This design was run with modified .lib files in place of the original ASAP7 PDK's. Gate delays, capacitances and power were changed (see the excerpt below), so these are not the results of the original ASAP7. The PDK's .lef, .gds and wire RC files are unchanged.

`src/rtl/full_adder_pkg.sv`:
```
// Shared width and word type for the registered integer adder.
package full_adder_pkg;
  localparam int ADDER_WIDTH = 32;
  typedef logic [ADDER_WIDTH-1:0] word_t;
endpackage

```
`src/rtl/full_adder_1b.sv`:
```
// One-bit full adder cell, the link of the ripple-carry chain.
module full_adder_1b (
  input  logic a,
  input  logic b,
  input  logic cin,
  output logic s,
  output logic cout
);
  logic p;

  assign p    = a ^ b;
  assign s    = p ^ cin;
  assign cout = (a & b) | (cin & p);
endmodule

```
`src/rtl/full_adder_32b.sv`:
```
// Registered unsigned adder: WIDTH-bit ripple chain feeding one output register.
module full_adder_32b
  import full_adder_pkg::*;
#(
  parameter int WIDTH = ADDER_WIDTH
) (
  input  logic             clk,
  input  logic             rst_n,
  input  logic [WIDTH-1:0] a,
  input  logic [WIDTH-1:0] b,
  output logic [WIDTH-1:0] sum,
  output logic             carry
);
  logic [WIDTH:0]   c;
  logic [WIDTH-1:0] s;

  assign c[0] = 1'b0;

  for (genvar i = 0; i < WIDTH; i++) begin : g_fa
    full_adder_1b u_fa (
      .a   (a[i]),
      .b   (b[i]),
      .cin (c[i]),
      .s   (s[i]),
      .cout(c[i+1])
    );
  end

  // No enable: every edge out of reset captures the current operands.
  always_ff @(posedge clk or negedge rst_n) begin
    if (!rst_n) begin
      sum   <= '0;
      carry <= 1'b0;
    end else begin
      sum   <= s;
      carry <= c[WIDTH];
    end
  end
endmodule

```
`config.mk`:
```
export PLATFORM = asap7
export DESIGN_NAME = full_adder_32b
export DESIGN_NICKNAME = d
export VERILOG_FILES = /design/src/rtl/full_adder_pkg.sv /design/src/rtl/full_adder_1b.sv /design/src/rtl/full_adder_32b.sv
export SDC_FILE = /design/constraint.sdc
export NUM_CORES = 1
export LEC_CHECK = 0
export BUFFER_PORTS_ARGS = -buffer_cell BUFx2_ASAP7_75t_R
export CORE_UTILIZATION = 25
export CORNER = WC
export DETAILED_ROUTE_END_ITERATION = 6
export HOLD_SLACK_MARGIN = 10.0
export PLACE_DENSITY_LB_ADDON = 0.1
export SYNTH_ARGS = -nofsm -noshare
export SYNTH_HDL_FRONTEND = slang
export SYNTH_SLANG_ARGS = --single-unit
export WC_NLDM_LIB_FILES = /design/modified/asap7sc7p5t_AO_RVT_SS_nldm_211120.lib /design/modified/asap7sc7p5t_INVBUF_RVT_SS_nldm_220122.lib /design/modified/asap7sc7p5t_OA_RVT_SS_nldm_211120.lib /design/modified/asap7sc7p5t_SIMPLE_RVT_SS_nldm_211120.lib /design/modified/asap7sc7p5t_SEQ_RVT_SS_nldm_220123.lib
```
`constraint.sdc`:
```
# times in ps, capacitances in fF
create_clock -name clk -period 2270 [get_ports clk]
set_input_delay 454 -clock clk [delete_from_list [all_inputs] [get_ports clk]]
set_output_delay 454 -clock clk [all_outputs]
set_load 1 [all_outputs]
```
`asap7_excerpts/config.mk`:
```
# From asap7/config.mk (excerpt)
# The design's config.mk overrides what is set with ?=.
export DONT_USE_CELLS          = *x1p*_ASAP7* *xp*_ASAP7*
export DONT_USE_CELLS          += SDF* ICG*
export MIN_ROUTING_LAYER       ?= M2
export MIN_CLK_ROUTING_LAYER   ?= M4
export MAX_ROUTING_LAYER       ?= M7
```
`asap7_excerpts/tech.lef`:
```
# From asap7/lef/asap7_tech_1x_201209.lef (excerpt)
LAYER M1
  TYPE ROUTING ;
  DIRECTION VERTICAL ;
  PITCH 0.036 ;
  WIDTH 0.018 ;
END M1
LAYER M2
  TYPE ROUTING ;
  DIRECTION HORIZONTAL ;
  WIDTH 0.018 ;
  PITCH 0.045 0.036 ;
END M2
LAYER M3
  TYPE ROUTING ;
  DIRECTION VERTICAL ;
  PITCH 0.036 ;
  WIDTH 0.018 ;
END M3
LAYER M4
  TYPE ROUTING ;
  DIRECTION HORIZONTAL ;
  PITCH 0.048 ;
  WIDTH 0.024 ;
END M4
LAYER M5
  TYPE ROUTING ;
  DIRECTION VERTICAL ;
  PITCH 0.048 ;
  WIDTH 0.024 ;
END M5
LAYER M6
  TYPE ROUTING ;
  DIRECTION HORIZONTAL ;
  PITCH 0.064 ;
  WIDTH 0.032 ;
END M6
LAYER M7
  TYPE ROUTING ;
  DIRECTION VERTICAL ;
  PITCH 0.064 ;
  WIDTH 0.032 ;
  TYPE ROUTING ;
  DIRECTION VERTICAL ;
END M7
# From asap7/lef/asap7sc7p5t_28_R_1x_220121a.lef (excerpt)
SITE asap7sc7p5t
  CLASS CORE ;
  SIZE 0.054 BY 0.270 ;
END asap7sc7p5t
```
`asap7_excerpts/setRC.tcl`:
```
# From asap7/setRC.tcl (excerpt)
# Resistance in kohm and capacitance in fF, per um of wire. Final timing uses extracted values instead.
set_layer_rc -layer M2 -resistance 4.62311E-02 -capacitance 1.84542E-01
set_layer_rc -layer M3 -resistance 3.63251E-02 -capacitance 1.53955E-01
set_layer_rc -layer M4 -resistance 2.03083E-02 -capacitance 1.89434E-01
set_layer_rc -layer M5 -resistance 1.93005E-02 -capacitance 1.71593E-01
set_layer_rc -layer M6 -resistance 1.18619E-02 -capacitance 1.76146E-01
set_layer_rc -layer M7 -resistance 1.25311E-02 -capacitance 1.47030E-01
set_wire_rc -signal -resistance 3.23151E-02 -capacitance 1.73323E-01
set_wire_rc -clock -resistance 5.13971E-02 -capacitance 1.44549E-01
```
`asap7_excerpts/modified/cells.lib`:
```
/* Modified .lib (not the original ASAP7 values) */
/* Excerpt of the modified library that the flow read. Cells: for some kinds of gate, the type with
   the most total area after synthesis (run 1). Some cells of the worst setup path after synthesis
   (run 1) are included. Delay tables are given for some arcs of that path, cut to the rows and
   columns near its slews and loads. Where several tables fit an arc's edges, the slowest sets its
   delay; tables that set no delay on this path are left out. The other tables are samples, cut to
   their first index points. Units and nominal conditions, the same in each file, are given once.
   Other cells, attributes and tables are omitted. */
/* /design/modified/asap7sc7p5t_INVBUF_RVT_SS_nldm_220122.lib (modified) */
library (asap7sc7p5t_INVBUF_RVT_SS_nldm_211120) {
  delay_model : table_lookup;
  capacitive_load_unit (1,ff);
  leakage_power_unit : "1pW";
  time_unit : "1ps";
  voltage_unit : "1V";
  nom_voltage : 0.63;
  lu_table_template (delay_template_7x7_x1) {
    variable_1 : input_net_transition;
    variable_2 : total_output_net_capacitance;
  }
  power_lut_template (power_template_7x7_x1) {
    variable_1 : input_transition_time;
    variable_2 : total_output_net_capacitance;
  }
  cell (INVx1_ASAP7_75t_R) {
    area : 0.04374;
    leakage_power () {
      value : 1520.39;
    }
    pin (Y) {
      direction : output;
      function : "!A";
      max_capacitance : 46.08;
      timing () {
        related_pin : "A";
        timing_sense : negative_unate;
        timing_type : combinational;
        cell_fall (delay_template_7x7_x1) {
          index_1 ("20, 40");
          index_2 ("1.44, 2.88, 5.76");
          values ( \
            "19.5074, 27.4123, 43.1878", \
            "26.5929, 36.0743, 51.8359" \
          );
        }
      }
      internal_power () {
        related_pin : "A";
        rise_power (power_template_7x7_x1) {
          index_1 ("5, 10");
          index_2 ("0.72, 1.44");
          values ( \
            "0.11026, 0.111962", \
            "0.107108, 0.109534" \
          );
        }
      }
    }
    pin (A) {
      direction : input;
      capacitance : 0.64243;
      rise_capacitance : 0.64243;
      fall_capacitance : 0.641704;
    }
  }
}
/* /design/modified/asap7sc7p5t_SIMPLE_RVT_SS_nldm_211120.lib (modified) */
library (asap7sc7p5t_SIMPLE_RVT_SS_nldm_211120) {
  lu_table_template (delay_template_7x7_x1) {
    variable_1 : input_net_transition;
    variable_2 : total_output_net_capacitance;
  }
  power_lut_template (power_template_7x7_x1) {
    variable_1 : input_transition_time;
    variable_2 : total_output_net_capacitance;
  }
  cell (AND2x2_ASAP7_75t_R) {
    area : 0.08748;
    leakage_power () {
      value : 5691.32;
    }
    pin (Y) {
      direction : output;
      function : "(A * B)";
      max_capacitance : 92.16;
      timing () {
        related_pin : "A";
        timing_sense : positive_unate;
        timing_type : combinational;
        cell_fall (delay_template_7x7_x1) {
          index_1 ("5, 10");
          index_2 ("1.44, 2.88");
          values ( \
            "24.6947, 28.624", \
            "26.0294, 29.9639" \
          );
        }
      }
    }
    pin (A) {
      direction : input;
      capacitance : 0.483296;
      rise_capacitance : 0.483296;
      fall_capacitance : 0.472126;
    }
    pin (B) {
      direction : input;
      capacitance : 0.529619;
      rise_capacitance : 0.529079;
      fall_capacitance : 0.529619;
    }
  }
  cell (FAx1_ASAP7_75t_R) {
    area : 0.20412;
    leakage_power () {
      value : 5288.29;
    }
    pin (CON) {
      direction : output;
      function : "(!A * !B) + (!A * !CI) + (!B * !CI)";
      max_capacitance : 46.08;
      timing () {
        related_pin : "CI";
        timing_sense : negative_unate;
        timing_type : combinational;
        when : "(!A * B)";
        cell_rise (delay_template_7x7_x1) {
          index_1 ("10, 20, 40, 80");
          index_2 ("0.72, 1.44");
          values ( \
            "19.9308, 26.4022", \
            "21.7688, 28.2449", \
            "25.9481, 32.3275", \
            "33.3194, 40.8968" \
          );
        }
      }
      internal_power () {
        related_pin : "CI";
        when : "(!A * B)";
        rise_power (power_template_7x7_x1) {
          index_1 ("5, 10, 20");
          index_2 ("0.72, 1.44");
          values ( \
            "0.167312, 0.167907", \
            "0.166292, 0.167321", \
            "0.163701, 0.164983" \
          );
        }
      }
    }
    pin (SN) {
      direction : output;
      function : "(A * B * !CI) + (A * !B * CI) + (!A * B * CI) + (!A * !B * !CI)";
      max_capacitance : 46.08;
      timing () {
        related_pin : "CI";
        timing_sense : positive_unate;
        timing_type : combinational;
        when : "(!A * B)";
        cell_fall (delay_template_7x7_x1) {
          index_1 ("10, 20, 40");
          index_2 ("0.72, 1.44, 2.88");
          values ( \
            "39.0538, 54.1821, 83.961", \
            "41.012, 56.0794, 85.8201", \
            "44.8057, 59.7789, 89.7287" \
          );
        }
      }
    }
    pin (A) {
      direction : input;
      capacitance : 1.81593;
      rise_capacitance : 1.81593;
      fall_capacitance : 1.81237;
    }
    pin (B) {
      direction : input;
      capacitance : 1.98695;
      rise_capacitance : 1.98585;
      fall_capacitance : 1.98695;
    }
    pin (CI) {
      direction : input;
      capacitance : 1.50779;
      rise_capacitance : 1.50282;
      fall_capacitance : 1.50779;
    }
  }
  cell (TIEHIx1_ASAP7_75t_R) {
    area : 0.04374;
    leakage_power () {
      value : 2.52788;
    }
    pin (H) {
      direction : output;
      function : "1";
    }
  }
  cell (XOR2x1_ASAP7_75t_R) {
    area : 0.17496;
    leakage_power () {
      value : 4081.49;
    }
    pin (Y) {
      direction : output;
      function : "(A * !B) + (!A * B)";
      max_capacitance : 46.08;
      timing () {
        related_pin : "A";
        timing_sense : positive_unate;
        timing_type : combinational;
        when : "!B";
        cell_rise (delay_template_7x7_x1) {
          index_1 ("5, 10");
          index_2 ("0.72, 1.44");
          values ( \
            "28.7358, 34.5591", \
            "30.818, 36.6387" \
          );
        }
      }
    }
    pin (A) {
      direction : input;
      capacitance : 1.49203;
      rise_capacitance : 1.49203;
      fall_capacitance : 1.47475;
    }
    pin (B) {
      direction : input;
      capacitance : 1.50019;
      rise_capacitance : 1.50019;
      fall_capacitance : 1.451;
    }
  }
}
/* /design/modified/asap7sc7p5t_SEQ_RVT_SS_nldm_220123.lib (modified) */
library (asap7sc7p5t_SEQ_RVT_SS_nldm_220123) {
  lu_table_template (delay_template_7x7) {
    variable_1 : input_net_transition;
    variable_2 : total_output_net_capacitance;
  }
  power_lut_template (passive_power_template_7x1) {
    variable_1 : input_transition_time;
  }
  cell (DFFASRHQNx1_ASAP7_75t_R) {
    area : 0.37908;
    leakage_power () {
      value : 9170.05;
    }
    pin (QN) {
      direction : output;
      function : "IQN";
      max_capacitance : 46.08;
      timing () {
        related_pin : "CLK";
        timing_sense : non_unate;
        timing_type : rising_edge;
        cell_rise (delay_template_7x7) {
          index_1 ("5, 10, 20");
          index_2 ("0.72, 1.44, 2.88");
          values ( \
            "79.9358, 88.5544, 102.846", \
            "81.8883, 90.5225, 104.81", \
            "85.8297, 94.4722, 108.761" \
          );
        }
      }
    }
    pin (CLK) {
      direction : input;
      capacitance : 0.447001;
      rise_capacitance : 0.447001;
      fall_capacitance : 0.446398;
      internal_power () {
        when : "(!D * !RESETN * !SETN * !QN)";
        rise_power (passive_power_template_7x1) {
          index_1 ("5, 10");
          values ( \
            "0.362978, 0.36029" \
          );
        }
      }
    }
    pin (D) {
      direction : input;
      capacitance : 0.543645;
      rise_capacitance : 0.543645;
      fall_capacitance : 0.537344;
    }
    pin (RESETN) {
      direction : input;
      capacitance : 0.725146;
      rise_capacitance : 0.725146;
      fall_capacitance : 0.722098;
    }
    pin (SETN) {
      direction : input;
      capacitance : 1.0572;
      rise_capacitance : 1.0572;
      fall_capacitance : 1.05668;
    }
    ff (IQN,IQNN) {
      clear : "!SETN";
      clocked_on : "CLK";
      next_state : "!D";
      preset : "!RESETN";
    }
  }
}
```
# results with the modified .lib
Yosys cells after proc, flatten, opt, wreduce, memory -nomap -nowiden

Index checks and enable logic that the tools add are counted.

Bits in registers: 33
Latch bits: 0
Bits in writable memories: 0
Bits in read-only memories: 0
Bits of input ports: 66
Word-level logic and storage cells: 159
Memories kept: 0

Add/subtract/negate cells: 0
Multipliers: 0
Div/mod/pow operators: 0
Magnitude comparators: 0
Eq/ne operators: 0
Shift-type cells: 0
Muxes and demuxes: 0
Bitwise gates (word level): 157
Reductions and logical operators: 0

Operators by type and width:

| operator    | count |
|---|---|
| $and 1x1->1 | 63 |
| $xor 1x1->1 | 63 |
| $or 1x1->1  | 31 |

Depth between registers and ports, before layout

Gate-level depths: netlist (run 1).

Depth after elaboration: 63
Mapped depth: 63
Mapped depth without buffers: 63

Modules after synthesis

A second synthesis (run 1) with hierarchy kept.

Cells, all modules: 164
Area total of the unflattened synthesis: 26.200 µm²

Modules (own cells, without submodules):

| module         | instances | cells each | area each (µm²) | sequential area each (µm²) |
|---|---|---|---|---|
| full_adder_32b | 1         | 68         | 15.003          | 12.510 |
| full_adder_1b  | 32        | 3          | 0.350           | 0.000 |

Worst setup path after synthesis (run 1)

OpenSTA, ideal clock, no wires.

Path type: input-to-reg
From: input a[0]
To: register sum[31]
Data arrival time: 1,985.7 ps
Setup slack: 246.5 ps
Cell stages on the path: 63
Path buffers: 0
Path through: AND2x2 -> FAx1 -> INVx1 -> FAx1 -> INVx1 -> FAx1 -> INVx1 -> FAx1 -> INVx1 -> FAx1 -> INVx1 -> FAx1 -> INVx1 -> FAx1 -> INVx1 -> FAx1 -> INVx1 -> FAx1 -> [27 not listed] -> FAx1 -> INVx1 -> FAx1 -> INVx1 -> FAx1 -> INVx1 -> FAx1 -> INVx1 -> FAx1 -> INVx1 -> FAx1 -> INVx1 -> FAx1 -> INVx1 -> FAx1 -> INVx1 -> FAx1 -> INVx1

Cells in the longest elaborated chain, start to end: 62

Ends and longest elaborated chain:

| element                   | RTL line             | RTL |
|---|---|---|
| from (decl)               | full_adder_32b.sv:9  | `input logic [WIDTH-1:0] a,` |
| $and 1x1->1 (2 in series) | full_adder_1b.sv:13  | `assign cout = (a & b) \| (cin & p);` |
| $or 1x1->1                | full_adder_1b.sv:13  |  |
| $and 1x1->1               | full_adder_1b.sv:13  |  |
| $or 1x1->1                | full_adder_1b.sv:13  |  |
| $and 1x1->1               | full_adder_1b.sv:13  |  |
| $or 1x1->1                | full_adder_1b.sv:13  |  |
| $and 1x1->1               | full_adder_1b.sv:13  |  |
| $or 1x1->1                | full_adder_1b.sv:13  |  |
| [46 not listed]           | -                    |  |
| $and 1x1->1               | full_adder_1b.sv:13  |  |
| $or 1x1->1                | full_adder_1b.sv:13  |  |
| $and 1x1->1               | full_adder_1b.sv:13  |  |
| $or 1x1->1                | full_adder_1b.sv:13  |  |
| $and 1x1->1               | full_adder_1b.sv:13  |  |
| $or 1x1->1                | full_adder_1b.sv:13  |  |
| $xor 1x1->1               | full_adder_1b.sv:12  | `assign s = p ^ cin;` |
| net g_fa[31].u_fa.s       | full_adder_1b.sv:6   | `output logic s,` |
| to (signal assigned)      | full_adder_32b.sv:35 | `sum <= s;` |
| to (decl)                 | full_adder_32b.sv:11 | `output logic [WIDTH-1:0] sum,` |

The timed path passes the listed nets, and every way through them passes these cells.

Worst setup path after layout (run 1)

Same ends and word-level chain as after synthesis.

The excerpt's cells in the synthesized netlist (run 1)

Instances and area:

| library cell | count | total area (µm²) |
|---|---|---|
| DFFASRHQNx1  | 33    | 12.510 |
| FAx1         | 31    | 6.328 |
| INVx1        | 95    | 4.155 |
| XOR2x1       | 1     | 0.175 |
| AND2x2       | 1     | 0.087 |
| TIEHIx1      | 1     | 0.044 |
| all cells    | 162   | 23.299 |

Worst setup path after synthesis (run 1), arc by arc

OpenSTA, ideal clock, no wires.

Path type: input-to-reg
Input arrival: 454.0 ps

Arcs:

| library cell    | arc     | transitions | input transition (ps) | output load (fF) | cell delay (ps) |
|---|---|---|---|---|---|
| AND2x2          | A->Y    | fall->fall  | 0.0                   | 1.51             | 23.5 |
| FAx1            | CI->CON | fall->rise  | 13.2                  | 0.64             | 19.8 |
| INVx1           | A->Y    | rise->fall  | 35.8                  | 1.51             | 25.5 |
| FAx1            | CI->CON | fall->rise  | 26.8                  | 0.64             | 22.5 |
| INVx1           | A->Y    | rise->fall  | 36.7                  | 1.51             | 25.9 |
| FAx1            | CI->CON | fall->rise  | 27.1                  | 0.64             | 22.6 |
| INVx1           | A->Y    | rise->fall  | 36.8                  | 1.51             | 25.9 |
| FAx1            | CI->CON | fall->rise  | 27.1                  | 0.64             | 22.6 |
| INVx1           | A->Y    | rise->fall  | 36.8                  | 1.51             | 25.9 |
| FAx1            | CI->CON | fall->rise  | 27.1                  | 0.64             | 22.6 |
| INVx1           | A->Y    | rise->fall  | 36.8                  | 1.51             | 25.9 |
| FAx1            | CI->CON | fall->rise  | 27.1                  | 0.64             | 22.6 |
| [39 not listed] | -       | -           | -                     | -                | - |
| FAx1            | CI->CON | fall->rise  | 27.1                  | 0.64             | 22.6 |
| INVx1           | A->Y    | rise->fall  | 36.8                  | 1.51             | 25.9 |
| FAx1            | CI->CON | fall->rise  | 27.1                  | 0.64             | 22.6 |
| INVx1           | A->Y    | rise->fall  | 36.8                  | 1.51             | 25.9 |
| FAx1            | CI->CON | fall->rise  | 27.1                  | 0.64             | 22.6 |
| INVx1           | A->Y    | rise->fall  | 36.8                  | 1.51             | 25.9 |
| FAx1            | CI->CON | fall->rise  | 27.1                  | 0.64             | 22.6 |
| INVx1           | A->Y    | rise->fall  | 36.8                  | 1.51             | 25.9 |
| FAx1            | CI->CON | fall->rise  | 27.1                  | 0.64             | 22.6 |
| INVx1           | A->Y    | rise->fall  | 36.8                  | 1.51             | 25.9 |
| FAx1            | CI->SN  | fall->fall  | 27.1                  | 0.64             | 40.7 |
| INVx1           | A->Y    | fall->rise  | 25.3                  | 0.54             | 17.2 |

Data arrival time: 1,985.7 ps
Required time: 2,232.2 ps
Setup slack: 246.5 ps

# results with the modified .lib
==> results of run 1 <==
==> power groups by stage <==
| stage | Sequential (mW) | Clock, mW | Combinational (mW) |
|---|---|---|---|
| 2_1_floorplan | 0.0278 | 0 | 0.00696 |
| 6_report | 0.0272 | 0.00711 | 0.0132 |
| 5_1_grt | 0.0273 | 0.00787 | 0.0142 |
| 4_1_cts | 0.0273 | 0.00754 | 0.0134 |
| 3_5_place_dp | 0.0279 | 0 | 0.0134 |
| 3_3_place_gp | 0.0279 | 0 | 0.0134 |
==> flip-flops by register name (all words and copies together), names as in the netlist <==
name and flops:
sum 32, carry 1
==> layer usage <==
metal	routed length, um	vias to the layer above	part of all wire
M3	174	116	0.41
M7	0	-	0
M1	-	565	-
M4	50	72	0.12
M2	110	769	0.26
M5	83	2	0.20
M6	0	0	0
==> cells in the mapped netlist, drive strengths merged <==
master,number
TIEHI,1
INV,95
XOR2,1
DFFASRHQN,33
FA,31
AND2,1
==> layout make-up <==
cell class | count | area [um2] | area share
Tie cell | 33 | 1.44 | 0.0419
Sequential cell | 33 | 12.5 | 0.363
Inverter | 95 | 4.16 | 0.121
Timing Repair Buffer | 98 | 7.14 | 0.207
Tap cell | 70 | 2.04 | 0.0593
Clock buffer | 7 | 0.554 | 0.0161
Multi-Input combinational cell | 33 | 6.59 | 0.191
==> path summary, 6_finish.rpt <==
check                      startpoint  endpoint  slack (ps)  depth (start not counted)
min                              b[0]    sum[0]         398                          2
min in group asynchronous       rst_n   sum[25]         410                          1
max in group asynchronous       rst_n   sum[10]        1806                          1
max                              a[0]   sum[31]         245                         64
==> placed cells by master (no fill, tap or decap), drive strengths merged <==
| cell | instances |
|---|---|
| BUF | 105 |
| DFFASRHQN | 33 |
| INV | 95 |
| AND2 | 1 |
| FA | 31 |
| XOR2 | 1 |
| TIEHI | 33 |
==> per-stage QoR <==
stage                util  instances  hold WS (ps)
floorplan               -        194           424
global placement    0.373        362           476
detailed placement  0.373        362           475
CTS                 0.379        369           394
global route        0.379        369           391
finish              0.379        369           398
==> cells by family (layout without fill, tap and decap cells) <==
logic type    Yosys count  in the layout  share of synthesized area
buf+inv                95            200                      0.178
fa+ha+maj              31             31                      0.272
xor+xnor                1              1                    0.00751
flops                  33             33                      0.537
simple gates            1              1                    0.00375
other cells             1             33                    0.00188
==> results.yml, run 1 <==
final_layout:
  nNetsFinal: 396
  nFillCells: 507
  drive_above_1_share: 0.355
  design_area_um2: 34.4
  syn2layout_area_growth_pct: 47.8
  n_antenna_cell: 0
sta:
  setup_viol: 0
  period_share: 0.892
  relSlewSlack: 0.375
  worst_slack_ps: 245
  hold_viol_final: 0
  setup_tns_ps: 0
  fmax_mhz: 494
  min_period_ps: 2025
  tightest_slew_ps: 200
  slew_violations: 0
  rsz0062_at_grt: "no"
placed_design:
  gp_congestion: 0.503
  placed_area_um2: 33.9
  pre_cts_ws_ps: 148
  io_buffer_count: 98
  dp_hpwl_um: 377
logic_synthesis:
  syn_inst: 162
  post_synth.cell_area_avg_um2: 0.144
  synthesis.area_um2: 23.3
  synth_area_leaders: "DFFASRHQNx1, FAx1, INVx1"
  synth.top_cell.area_share: 0.537
  ys_seq_elements: 33
  synth.distinct_cells: 6
  synth_top_cell_by_area: "DFFASRHQNx1"
  ys_seq_area_frac: 0.537
  yosys_warnings: 1
floorplanning:
  die_h_um: 11.7
  row_count: 35
  io_pins: 99
  start_util: 0.257
  coreArea_um2: 90.8
  die_w_um: 11.7
  die-area_um2: 136
detailed_routing:
  drc: 0
  firstDrtPassIters: 4
  viasPerCell: 4.13
  wirelength_um: 420
  postRouteAntennaNets: 0
  wl_per_cell_um: 1.14
  via_count: 1524
  drtIter0Drc: 40
pwr:
  power.internal_mw: 0.0356
  finalPower_mw: 0.0475
  power_switching_mw: 0.0114
  p_per_area_nw_per_um2: 1380
  clockPowerShare: 0.150
  combPwrFrac: 0.277
  seqPwrFrac: 0.573
  switching_share: 0.239
  peakVddDrop_mv: 0.400
  leakage_nw: 567
setup_path:
  critPathMaxFanout: 2
  path_class: "in -> reg"
  end_kind: "register"
  worstPathBufferInverterCount: 32
  crit_family: "buffers and inverters"
  cp_slowest_cell: "FAx1"
  cp-start-kind: "input port"
  crit_required_ps: 2306
  max_stage_delay_ps: 42
  arrival_ps: 2061
clocking:
  clk_pin_slew_ps: 41
  cts_setup_buffers: 0
  root_buffer: "BUFx2"
  postCtsHoldBufs: 0
  h-tree-depth: 2
  cts_made_buffers: 5
  cts_tree: "built"
  cts.path.max_buffers: 2
  cts_sinks: 33
  cts_resized: 0
job:
  cap_violations: 0
grt:
  grt_pass1_wl_um: 717
  grt_pass1_vias: 1759
  gr-usage-m4: 0.0263
  grt_max_degree: 34
  m3_usage: 0.0759
  overflow: 0
  grt_busiest_layer: "M3"
  grt_use_total: 0.0426
  use_m2: 0.0674
status:
  status: "completed"
hold_path:
  hp-class: "in -> reg"
Note: power is estimated with default switching activity, not from simulation.
==> run 2: changes to the inputs <==
- CORE_UTILIZATION: 25 -> 46
# results with the modified .lib
==> run 2 against run 1 <==
  * Count of clock-buffer cells in the layout stayed put
  * Critical path depth stayed put
  * Clock power is 3.9% higher
  * Largest power group unchanged
  * Worst setup slack worse by 7.2 ps
  * Utilization is 31 points higher
  * Sequential share of layout area is 0.48 points higher
  * Critical endpoint unchanged
==> results.yml, run 2 (synthesis gave the netlist of run 1 again) <==
status:
  status: "completed"
final_layout:
  n_antenna_cell: 0
  top_register: "sum"
  design_area_um2: 34.0
  nNetsFinal: 396
  multi_input_area_um2: 6.59
  syn2layout_area_growth_pct: 45.9
  mostFrequentLayoutCells: "BUFx2, INVx1, DFFASRHQNx1, TIEHIx1, FAx1"
  fin_util: 0.684
  register_area_um2: 12.5
  nFillCells: 324
  drive_above_1_share: 0.357
  reg_top3: "sum: 32 flops, carry: 1 flops"
  instances_no_fill: 352
  largest_reg_flops: 32
  mostFrequentLayoutCell: "BUFx2"
detailed_routing:
  wirelength_um: 387
  drtIter0Drc: 9
  viasPerCell: 4.28
  drc: 0
  drt-m2-wl_um: 101
  wl_per_cell_um: 1.10
  via_count: 1508
  dr_wl_m3_um: 162
  dr_wl_m4_um: 71
  postRouteAntennaNets: 0
  firstDrtPassIters: 3
clocking:
  cts_setup_buffers: 0
  cts_tree: "built"
  postCtsHoldBufs: 0
  cts_resized: 0
  cts_made_buffers: 5
  cts_sinks: 33
  cts.path.max_buffers: 2
  h-tree-depth: 2
  clk_pin_slew_ps: 40
  root_buffer: "BUFx2"
pwr:
  peakVddDrop_mv: 0.360
  p_per_area_nw_per_um2: 1410
  leakage_nw: 569
  finalPower_mw: 0.0478
grt:
  grt_use_total: 0.0658
  grt_pass1_vias: 1705
  overflow: 0
  grt_max_degree: 34
  grt_pass1_wl_um: 662
sta:
  setup_viol: 0
  min_period_ps: 2032
  worst_slack_ps: 238
  slew_violations: 0
  fmax_mhz: 492
  hold_viol_final: 0
  period_share: 0.895
  setup_tns_ps: 0
  rsz0062_at_grt: "no"
  holdWs_ps: 398
  relSlewSlack: 0.387
  tightest_slew_ps: 196
setup_path:
  crit_required_ps: 2304
  arrival_ps: 2067
  end_kind: "register"
  critPathMaxFanout: 2
  worstPathBufferInverterCount: 32
  crit_family: "buffers and inverters"
  path_class: "in -> reg"
  max_stage_delay_ps: 42
  cp-start-kind: "input port"
  cp_slowest_cell: "FAx1"
floorplanning:
  die_h_um: 9.12
  row_count: 26
  die_w_um: 9.12
  die-area_um2: 83.1
  io_pins: 99
  start_util: 0.469
  coreArea_um2: 49.7
placed_design:
  pre_cts_ws_ps: 145
  gp_congestion: 0.559
  io_buffer_count: 98
  placed_area_um2: 33.4
  dp_hpwl_um: 367
  dp.cells: 344
hold_path:
  hp-class: "in -> reg"
job:
  cap_violations: 0
[run 2: cell types whose count changed in the layout (fill, tap and decap cells not counted)]
cell / previous run / this run
INVx3: 0 / 1
[run 2: path summary, 6_finish.rpt]
check / start / endpoint / slack, ps / cells past startpoint
min in group asynchronous: rst_n / sum[26] / 407 / 1
min: b[0] / sum[0] / 398 / 2
max: a[0] / sum[31] / 238 / 64
max in group asynchronous: rst_n / sum[23] / 1809 / 1
[run 2: area by class of cell]
class                           instances  share of cell area
Clock buffer                            7              0.0163
Sequential cell                        33               0.368
Inverter                               95               0.122
Tie cell                               33              0.0425
Clock inverter                          1             0.00215
Tap cell                               52              0.0446
Multi-Input combinational cell         33               0.194
Timing Repair Buffer                   98               0.210
[run 2: report_power, final]
group,internal (mW),switching (mW)
combinational,0.00644,0.00637
clock,0.00302,0.00435
sequential,0.0263,0.000779
[run 2: metal layers]
layer / up-vias / part of all wire / track usage
M7: - / 0 / 0
M6: 0 / 0 / 0
M5: 0 / 0.13 / 0.0419
M4: 53 / 0.18 / 0.0570
M3: 124 / 0.42 / 0.123
M2: 765 / 0.26 / 0.107
M1: 566 / - / -
